==> config.mk <==
export PLATFORM = ihp-sg13g2
export DESIGN_NAME = fetch_unit
export DESIGN_NICKNAME = d
export VERILOG_FILES = /design/src/rtl/fetch_unit.sv
export SDC_FILE = /design/constraint.sdc
export NUM_CORES = 1
export LEC_CHECK = 0
export BUFFER_PORTS_ARGS = -buffer_cell sg13g2_buf_2
export CAP_MARGIN = 20
export CORE_MARGIN = 24
export CORE_UTILIZATION = 50
export CTS_BUF_LIST = sg13g2_buf_8
export CTS_CLUSTER_SIZE = 6
export DETAILED_ROUTE_END_ITERATION = 8
export PLACE_DENSITY = 0.76
export SLEW_MARGIN = 20
export SYNTH_ARGS = -nofsm -noshare
export SYNTH_HDL_FRONTEND = slang
export SYNTH_SLANG_ARGS = --single-unit
==> constraint.sdc <==
create_clock -name CLK -period 3.67 [get_ports CLK]
set_input_delay 1.101 -clock CLK [delete_from_list [all_inputs] [get_ports CLK]]
set_output_delay 1.101 -clock CLK [all_outputs]
set_load 0.05 [all_outputs]
==> src/rtl/fetch_unit.sv <==
// fetch_unit -- program counter sequencer for a small in-order core.
//
// Holds the fetch address (PC) for the instruction ROM and counts retired
// instructions. While Start is high the PC is loaded from Start_Addr; the
// falling edge of Start begins execution. Conditional branches, halt and
// stall decide the next PC. All outputs are registered.
//
// Ports
//   CLK         in   1  rising-edge clock
//   Reset       in   1  asynchronous active-high reset
//   Start       in   1  level; high loads Start_Addr, low lets execution run
//   Start_Addr  in   8  first instruction address
//   Branch      in   1  current instruction is a conditional branch
//   Zero        in   1  ALU zero flag of the current instruction
//   BrOffset    in   6  signed branch offset (two's complement)
//   Halt        in   1  current instruction is halt
//   Stall       in   1  freeze fetch this cycle
//   PC          out  8  address to the instruction ROM
//   InstrCount  out 16  retired-instruction count, saturating
//   Running     out  1  high in RUN
//   Done        out  1  high in DONE
//
// state | meaning
// ------+-----------------------------------------------------------
// IDLE  | program start loaded (or just reset); waits for Start low
// RUN   | fetching; PC advances or branches on each unstalled cycle
// DONE  | halt retired; PC and count frozen until Start
module fetch_unit (
  input  logic        CLK,
  input  logic        Reset,
  input  logic        Start,
  input  logic [7:0]  Start_Addr,
  input  logic        Branch,
  input  logic        Zero,
  input  logic [5:0]  BrOffset,
  input  logic        Halt,
  input  logic        Stall,
  output logic [7:0]  PC,
  output logic [15:0] InstrCount,
  output logic        Running,
  output logic        Done
);

  localparam logic [1:0] IDLE = 2'd0;
  localparam logic [1:0] RUN  = 2'd1;
  localparam logic [1:0] DONE = 2'd2;

  logic [1:0]  state;
  logic [1:0]  nextState;
  logic [7:0]  nextPc;
  logic [15:0] nextCount;
  logic [15:0] retiredCount;
  logic [7:0]  branchTarget;

  // Halt retires too, so every unstalled RUN cycle bumps the count.
  assign retiredCount = (InstrCount == 16'hFFFF) ? InstrCount : InstrCount + 16'd1;
  // 8-bit add of the sign-extended offset wraps modulo 256.
  assign branchTarget = PC + {{2{BrOffset[5]}}, BrOffset};

  always_comb begin
    nextState = state;
    nextPc    = PC;
    nextCount = InstrCount;
    if (Start) begin
      nextState = IDLE;
      nextPc    = Start_Addr;
      nextCount = 16'd0;
    end else begin
      case (state)
        IDLE: nextState = RUN;
        RUN: begin
          if (!Stall) begin
            nextCount = retiredCount;
            if (Halt)
              nextState = DONE;
            else if (Branch && Zero)
              nextPc = branchTarget;
            else
              nextPc = PC + 8'd1;
          end
        end
        DONE: nextState = DONE;
        default: nextState = IDLE;
      endcase
    end
  end

  always_ff @(posedge CLK or posedge Reset) begin
    if (Reset) begin
      state      <= IDLE;
      PC         <= 8'h00;
      InstrCount <= 16'd0;
      Running    <= 1'b0;
      Done       <= 1'b0;
    end else begin
      state      <= nextState;
      PC         <= nextPc;
      InstrCount <= nextCount;
      Running    <= (nextState == RUN);
      Done       <= (nextState == DONE);
    end
  end

endmodule

## Yosys cells after proc, flatten, opt, wreduce, memory -nomap -nowiden

Cells that the tools add are included.

| word-level totals | value |
|---|---|
| register bits after elaboration | 28 |
| bits of input ports | 21 |
| output and inout port bits | 26 |
| word-level logic and storage cells | 34 |

| cells by class | value |
|---|---|
| add/subtract/negate cells | 3 |
| eq/ne operators | 8 |
| multiplexer cells | 13 |
| reductions and logical operators | 5 |

Operator list:

| kind | number |
|---|---|
| 2-to-1 mux 16 bit | 4 |
| 2-to-1 mux 8 bit | 5 |
| adder 16 x 1 -> 16 bit (second input constant) | 1 |
| == test 16 bit (second input constant) | 1 |
| adder 8 x 1 -> 8 bit (second input constant) | 1 |
| adder 8 bit | 1 |
| 2-to-1 mux 2 bit | 3 |
| != test 2 bit (second input constant) | 3 |
| one-hot mux 2 bit (3 select lines) | 1 |
| AND reduction 3 bit | 2 |
| == test 2 x 1 -> 1 bit (second input constant) | 2 |
| == test 2 bit (second input constant) | 2 |
| logical NOT 2 bit | 1 |
| nonzero test 2 bit | 1 |
| logical AND 1 bit | 1 |

## Longest topological paths before layout

Gate-level depths: netlist (run 1).

| logic depth | value |
|---|---|
| word-level depth | 6 |
| depth in mapped cells | 8 |
| depth with buffers taken out | 7 |

## Worst setup path before layout (run 1)

No wires, ideal clock.

| timing | value |
|---|---|
| kind | in2reg |
| from | input port Zero |
| to | register PC[5] |
| arrival time | 2.010 ns |
| required time | 3.544 ns |
| setup slack | 1.533 ns |
| stages | 8 |
| path buffers | 1 |
| cell sequence | and2_2 > buf_8 > o21ai_1 > a221oi_1 > o21ai_1 > a221oi_1 > nor4_1 > nand3b_1 |

| on the way | value |
|---|---|
| longest elaborated chain between the ends | 6 |

Ends and longest elaborated chain:

| element | line | source |
|---|---|---|
| start: declaration | 34 | `input logic Zero,` |
| logical AND 1 bit | 76 | `else if (Branch && Zero)` |
| 2-to-1 mux 8 bit | 76 |  |
| 2-to-1 mux 8 bit | 74 | `if (Halt)` |
| 2-to-1 mux 8 bit | 72 | `if (!Stall) begin` |
| 2-to-1 mux 8 bit | 69 | `case (state)` |
| 2-to-1 mux 8 bit | 64 | `if (Start) begin` |
| end signal: assignment | 97 | `PC <= nextPc;` |
| end: declaration | 38 | `output logic [7:0] PC,` |

No other way between the ends. The select of a mux whose other input is x is not followed.
A chain may end at the register's enable or synchronous reset.

## Worst setup path after layout (run 1)

Same ends and word-level chain as after synthesis.

==> impl_metrics.sql, run 1 <==
INSERT INTO impl_metrics (metric_group, metric, value, unit) VALUES
('routing', 'avgRoutedWirePerCell', '22.8', 'µm'),
('clocking', 'post_cts_resize_count', '0', ''),
('final_layout', 'antenna_cell_count', '0', ''),
('clocking', 'clk_transition_reported_paths', '0.03', 'ns'),
('global_route', 'grt_util_all_layers', '5.26', '%'),
('setup_path', 'end_kind', 'flip-flop', ''),
('clocking', 'cts-root-to-sink-buffers', '2', ''),
('pwr', 'share_seq_of_total_power', '59.6', '%'),
('sta', 'report.final.setup_viol', '0', ''),
('setup_path', 'worstReg2RegStart', 'InstrCount[0]', ''),
('pwr', 'switchingPower', '0.000149', 'W'),
('routing', 'detail_route.first_pass.iterations', '4', ''),
('global_route', 'grt_first_pass_wirelength', '9670', 'µm'),
('pwr', 'max-vdd-ir-drop', '3.51', 'mV'),
('clocking', 'cts.hold.buffers_added', '0', ''),
('routing', 'wl_metal4', '52', 'µm'),
('synth', 'cells_taking_the_most_area_after_synthesis', 'sg13g2_dfrbpq_1, sg13g2_nor2_1, sg13g2_xor2_1', ''),
('final_layout', 'fillerInstances', '341', ''),
('clocking', 'cts-buffers-inserted', '5', ''),
('routing', 'antenna_violating_nets_post_route', '0', ''),
('setup_path', 'setup.worst_path.start_class', 'input pin', ''),
('routing', 'drc', '0', ''),
('setup_path', 'critical_path_required', '3.69', 'ns'),
('outcome', 'outcome', 'finished, final reports clean', ''),
('global_route', 'grt_overflow_total', '0', ''),
('synth', 'cells_after_synth', '208', ''),
('flow_run', 'cap_violations', '0', ''),
('die', 'floorplan.die.width', '127', 'µm'),
('sta', 'period_minus_slack', '2.33', 'ns'),
('clocking', 'cts_tree', 'built', ''),
('sta', 'finalSetupTns', '0', 'ns'),
('sta', 'slew_violations', '0', ''),
('setup_path', 'critPathLaunch', 'Zero', ''),
('synth', 'ys_ff_latch', '26', ''),
('sta', 'worstMarginPinSlew', '0.316', 'ns'),
('sta', 'period_share', '63.4', '%'),
('sta', 'hold_viol', '0', ''),
('routing', 'detail_route.wirelength.metal2', '3370', 'µm'),
('synth', 'post-synth-top-area-cell', 'sg13g2_dfrbpq_1', ''),
('die', 'core-area', '5950', 'µm²'),
('routing', 'metal3_length', '2590', 'µm'),
('global_route', 'grt_start_max_net_pins', '9', ''),
('pwr', 'powerDensity', '190', 'nW/µm²'),
('synth', 'synth.cell_area', '3100', 'µm²'),
('die', 'floorplan.tapcells', '0', ''),
('place', 'gp_routability_congestion', '0.503', ''),
('die', 'design.portCount', '47', ''),
('final_layout', 'proportion_of_layout_cells_with_a_drive_suffix_above_1', '22.0', '%'),
('final_layout', 'area_delta_synth_final', '17.7', '%'),
('synth', 'sequential_element_share_of_the_synthesized_area', '41.1', '%'),
('place', 'detailedPlacementHpwl', '4920', 'µm'),
('sta', 'setup_slack', '1.34', 'ns'),
('synth', 'unique_cell_type_count_in_the_yosys_netlist', '32', ''),
('synth', 'synth_area_per_cell', '14.9', 'µm²'),
('setup_path', 'worst-path-max-fanout', '8', ''),
('pwr', 'p_leak', '159', 'nW'),
('pwr', 'share_clk_of_total_power', '24.3', '%'),
('synth', 'yosys_warning_total', '1', ''),
('synth', 'synth_top_area_share', '41.1', '%'),
('routing', 'drt-total-wl', '6010', 'µm'),
('clocking', 'postCtsSetupBuffers', '0', ''),
('hold_path', 'min_path_type', 'reg2reg', ''),
('setup_path', 'arrival', '2.35', 'ns'),
('place', 'dpl_worst_slack', '1.22', 'ns'),
('pwr', 'sw_frac_of_total', '21.5', '%'),
('global_route', 'grt_antenna_before_repair', '0', ''),
('die', 'number_of_standard_cell_rows_in_the_floorplan', '20', ''),
('place', 'io_buffer_count', '46', ''),
('routing', 'drtIter0Drc', '59', ''),
('global_route', 'grt_pass1_vias', '1591', ''),
('die', 'die_height', '127', 'µm');
[power by group through the flow]
stage,sequential [W],clock [W],combinational (W)
2_1_floorplan,0.000437,0,0.0000571
3_3_place_gp,0.000416,0,0.000111
3_5_place_dp,0.000416,0,0.000112
4_1_cts,0.000413,0.000172,0.000112
5_1_grt,0.000415,0.000183,0.000124
6_report,0.000413,0.000168,0.000112
[cells by family (layout without fill, tap and decap cells)]
group	after synthesis	after routing	share of synthesized area, %
buffers and inverters	16	72	3.86
XOR/XNOR	20	20	9.37
AO/OA/AOI/OAI	36	36	12.2
flip-flops	26	26	41.1
multiplexers	4	4	2.34
AND/OR/NAND/NOR	106	106	31.1
[per-layer routing]
layer	GRT usage [%]	share of wire [%]
Metal5	0	0
Metal4	0	0.86
Metal3	8.06	43
Metal2	13.7	56
[layout make-up]
type	instances	area [µm²]	share of cell area [%]
Clock buffer	5	118	3.23
Multi-Input combinational cell	166	1710	46.8
Clock inverter	2	10.9	0.299
Inverter	9	49.0	1.34
Sequential cell	26	1270	34.9
Timing Repair Buffer	56	490	13.4
[layout by cell type, fill, tap and decap left out, types with 4 or more instances in the layout]
master and n:
sg13g2_dfrbpq_1 26, sg13g2_or2_1 6, sg13g2_buf_2 46, sg13g2_o21ai_1 10
sg13g2_nor3_1 8, sg13g2_nand4_1 8, sg13g2_nor2_1 26, sg13g2_buf_1 10
sg13g2_nand3b_1 4, sg13g2_mux2_1 4, sg13g2_a22oi_1 6, sg13g2_nand2b_1 7
sg13g2_buf_8 5, sg13g2_inv_1 11, sg13g2_nand2_1 20, sg13g2_a21oi_1 11
sg13g2_nand3_1 8, sg13g2_a221oi_1 5, sg13g2_xnor2_1 8, sg13g2_xor2_1 12
sg13g2_a21o_1 4
[sequential cells by signal, summed over array words and instances (netlist names)]
register / count
InstrCount: 16
state: 1
Done: 1
PC: 8
[path summary, 6_finish.rpt]
check	end	slack (ns)	cells past startpoint
setup / recovery	PC[5]	1.34	9
hold / removal	InstrCount[6]	0.30	2
setup reg to reg	InstrCount[14]	2.26	7
hold reg to reg	InstrCount[6]	0.30	2
max in group asynchronous	PC[5]	1.88	4
min in group asynchronous	InstrCount[9]	1.28	2
[stage by stage]
stage	instance area [µm²]	cells	hold slack, ns	utilization (%)
3_3_place_gp	3520	257	0.286	59.1
5_1_grt	3650	264	0.321	61.3
3_5_place_dp	3520	257	0.293	59.1
2_1_floorplan	3100	208	0.415	-
6_report	3650	264	0.300	61.3
4_1_cts	3650	264	0.301	61.3
[cells in the mapped netlist, drive strengths merged]
cell type / instances
dfrbpq: 26
nor2: 26
nand2: 20
xor2: 12
a21oi: 11
o21ai: 10
inv: 9
nand3: 8
nand4: 8
nor3: 8
xnor2: 8
buf: 7
nand2b: 7
or2: 7
a22oi: 6
a221oi: 5
nor2b: 5
a21o: 4
mux2: 4
nand3b: 4
nor4: 4
and2: 3
and3: 3
or3: 2
and4: 1
[worst max-delay path: stages]
cell and delay, ns:
sg13g2_buf_2 0.07, sg13g2_and2_2 0.12, sg13g2_buf_1 0.16, sg13g2_o21ai_1 0.09, sg13g2_a221oi_1 0.29, sg13g2_o21ai_1 0.12
sg13g2_a221oi_1 0.22, sg13g2_nor4_1 0.08, sg13g2_nand3b_1 0.09
Note: power is estimated with default switching activity, not from simulation.
==> run 2: changes to the inputs <==
PLACE_DENSITY = 0.79   (was 0.76)
clock period = 2 ns   (was 3.67 ns; I/O delays follow)
==> run 2 against run 1 <==
  * Register-to-register slack lost 1.7 ns
  * Clock skew fell by 0.00086 ns
  * Sequential share of layout area fell by 0.21 points
  * Die area is the same
  * Core utilization grew 0.37 points
  * Critical path type unchanged
  * Highest routed layer unchanged
  * Non-clock buffer count is 3 higher
  * First-iteration DRC count is 49% higher
  * Critical endpoint is now PC[4]
  * Largest cell class unchanged
  * Via count increased by 3.5%
==> impl_metrics.sql, run 2 (synthesis gave the netlist of run 1 again) <==
INSERT INTO impl_metrics (metric_group, metric, value, unit) VALUES
('outcome', 'outcome', 'finished, final reports clean', ''),
('sta', 'rsz0062_at_grt', 'no', ''),
('setup_path', 'critPathCapture', 'PC[4]', ''),
('pwr', 'pwr-share-comb', '16.3', '%'),
('die', 'floorplan.tapcells', '0', ''),
('final_layout', 'multi_input_gate_area_in_the_final_layout', '1710', 'µm²'),
('place', 'gp_routability_congestion', '0.498', ''),
('sta', 'max-slew-margin-rel', '87.8', '%'),
('final_layout', 'largest_register_by_flop_count', 'InstrCount', ''),
('pwr', 'share_clk_of_total_power', '24.4', '%'),
('final_layout', 'max_ffs_per_register', '16', ''),
('routing', 'detail_route.wirelength.metal2', '3500', 'µm'),
('place', 'io_buffer_count', '46', ''),
('setup_path', 'r2r_cells', '8', ''),
('final_layout', 'utilization', '61.6', '%'),
('final_layout', 'layout.area.seq', '1270', 'µm²'),
('pwr', 'powerDensity', '348', 'nW/µm²'),
('routing', 'drt-total-wl', '6190', 'µm'),
('clocking', 'clk_tree_root_cell', 'sg13g2_buf_8', ''),
('clocking', 'clk_transition_reported_paths', '0.03', 'ns'),
('final_layout', 'proportion_of_layout_cells_with_a_drive_suffix_above_1', '21.7', '%'),
('clocking', 'cts.hold.buffers_added', '0', ''),
('pwr', 'design_internal_power', '0.000998', 'W'),
('routing', 'antenna_violating_nets_post_route', '0', ''),
('routing', 'route.detailed.vias_per_inst', '5.93', ''),
('global_route', 'grt_pass1_vias', '1686', ''),
('routing', 'dr_total_vias', '1584', ''),
('sta', 'setup_slack', '0.273', 'ns'),
('final_layout', 'fillerInstances', '344', ''),
('setup_path', 'setup.worst_path.start_class', 'input pin', ''),
('global_route', 'grt_overflow_total', '0', ''),
('clocking', 'cts-buffers-inserted', '5', ''),
('pwr', 'switchingPower', '0.000277', 'W'),
('final_layout', 'final_stage_net_count', '288', ''),
('final_layout', 'top_library_cells_by_usage_in_the_layout_fill_and_taps_aside', 'sg13g2_buf_2, sg13g2_dfrbpq_1, sg13g2_nor2_1', ''),
('setup_path', 'worst-path-max-fanout', '8', ''),
('flow_run', 'cap_violations', '0', ''),
('place', 'dpl_worst_slack', '0.137', 'ns'),
('setup_path', 'critPathLaunch', 'BrOffset[0]', ''),
('pwr', 'sw_frac_of_total', '21.7', '%'),
('routing', 'detail_route.first_pass.iterations', '4', ''),
('setup_path', 'worstReg2RegStart', 'PC[0]', ''),
('clocking', 'tritoncts_num_sinks', '26', ''),
('final_layout', 'final_common_cell', 'sg13g2_buf_2', ''),
('die', 'floorplan.initialDensity', '52.1', '%'),
('hold_path', 'min_path_type', 'reg2reg', ''),
('sta', 'period_share', '86.3', '%'),
('sta', 'report.final.setup_viol', '0', ''),
('routing', 'wl_metal4', '110', 'µm'),
('global_route', 'grt_start_max_net_pins', '9', ''),
('setup_path', 'end_kind', 'flip-flop', ''),
('hold_path', 'min-delay-start', 'InstrCount[15]', ''),
('pwr', 'share_seq_of_total_power', '59.3', '%'),
('global_route', 'grt_antenna_before_repair', '0', ''),
('place', 'detailedPlacementHpwl', '5050', 'µm'),
('die', 'design.portCount', '47', ''),
('clocking', 'ctsHtreeMaxLevel', '2', ''),
('sta', 'drv_fanout', '0', ''),
('sta', 'hold_viol', '0', ''),
('routing', 'drc', '0', ''),
('routing', 'drtIter0Drc', '88', ''),
('die', 'die-area', '16100', 'µm²'),
('sta', 'finClkSkew', '0.00132', 'ns'),
('sta', 'finalSetupTns', '0', 'ns'),
('setup_path', 'type_of_the_worst_setup_path', 'in2reg', ''),
('clocking', 'postCtsSetupBuffers', '0', ''),
('pwr', 'max-vdd-ir-drop', '2.30', 'mV'),
('die', 'number_of_standard_cell_rows_in_the_floorplan', '20', ''),
('final_layout', 'antenna_cell_count', '0', ''),
('clocking', 'post_cts_resize_count', '0', ''),
('setup_path', 'critical_path_required', '2.01', 'ns'),
('clocking', 'cts-root-to-sink-buffers', '2', ''),
('die', 'floorplan.die.width', '127', 'µm'),
('die', 'core-area', '5950', 'µm²'),
('routing', 'avgRoutedWirePerCell', '23.2', 'µm'),
('setup_path', 'rr_endpoint', 'PC[4]', ''),
('sta', 'slew_violations', '0', ''),
('sta', 'max_freq', '579', 'MHz'),
('global_route', 'grt_util_all_layers', '5.70', '%'),
('setup_path', 'arrival', '1.73', 'ns'),
('clocking', 'worst_skew_pair.late_latency', '0.14', 'ns'),
('routing', 'metal3_length', '2580', 'µm'),
('sta', 'period_minus_slack', '1.73', 'ns'),
('setup_path', 'ff2ff_setup_slack', '0.57', 'ns'),
('clocking', 'cts_tree', 'built', ''),
('final_layout', 'area_delta_synth_final', '18.4', '%'),
('final_layout', 'top_regs', 'InstrCount (16), PC (8)', ''),
('die', 'die_height', '127', 'µm'),
('pwr', 'p_leak', '156', 'nW'),
('sta', 'worstMarginPinSlew', '0.305', 'ns'),
('global_route', 'grt_first_pass_wirelength', '10300', 'µm');
==> run 2: power by group through the flow <==
| stage | Sequential, W | Clock (W) | Combinational, W |
|---|---|---|---|
| floorplan | 0.000801 | 0 | 0.000105 |
| global placement | 0.000762 | 0 | 0.000205 |
| detailed placement | 0.000763 | 0 | 0.000208 |
| CTS | 0.000757 | 0.000317 | 0.000209 |
| global route | 0.000761 | 0.000338 | 0.000230 |
| finish | 0.000757 | 0.000311 | 0.000207 |
==> run 2: worst max-delay path, stage by stage <==
cell             delay, ns
sg13g2_buf_2          0.08
sg13g2_nand3b_1       0.13
sg13g2_a22oi_1        0.12
sg13g2_buf_1          0.18
sg13g2_a21oi_1        0.10
sg13g2_or2_1          0.12
sg13g2_a22oi_1        0.14
sg13g2_mux2_1         0.14
sg13g2_nand4_1        0.12
==> run 2: area by class of cell <==
type / instances / share of cell area (%)
Multi-Input combinational cell: 166 / 46.5
Sequential cell: 26 / 34.7
Timing Repair Buffer: 59 / 13.9
Clock buffer: 5 / 3.21
Inverter: 9 / 1.34
Clock inverter: 2 / 0.297
==> run 2: worst min-delay path by stage <==
stage,to,slack [ns],cells after the start
2_1_floorplan,InstrCount[15],0.41,2
3_3_place_gp,InstrCount[15],0.29,2
3_5_place_dp,InstrCount[15],0.29,2
4_1_cts,InstrCount[15],0.30,2
5_1_grt,InstrCount[6],0.33,2
6_report,InstrCount[15],0.30,2
==> run 2: layer usage <==
metal	GRT usage, %	vias to the layer above	part of all wire (%)
Metal1	-	867	-
Metal2	15.3	695	56
Metal3	8.31	22	42
Metal4	0	0	1.8
Metal5	0	-	0
==> run 2: per-stage QoR <==
step                power, W  instances  area (µm²)  hold slack (ns)
floorplan           0.000906        208        3100            0.415
global placement    0.000967        260        3540            0.290
detailed placement  0.000972        260        3540            0.292
CTS                  0.00128        267        3670            0.300
global route         0.00133        267        3670            0.329
finish               0.00128        267        3670            0.300
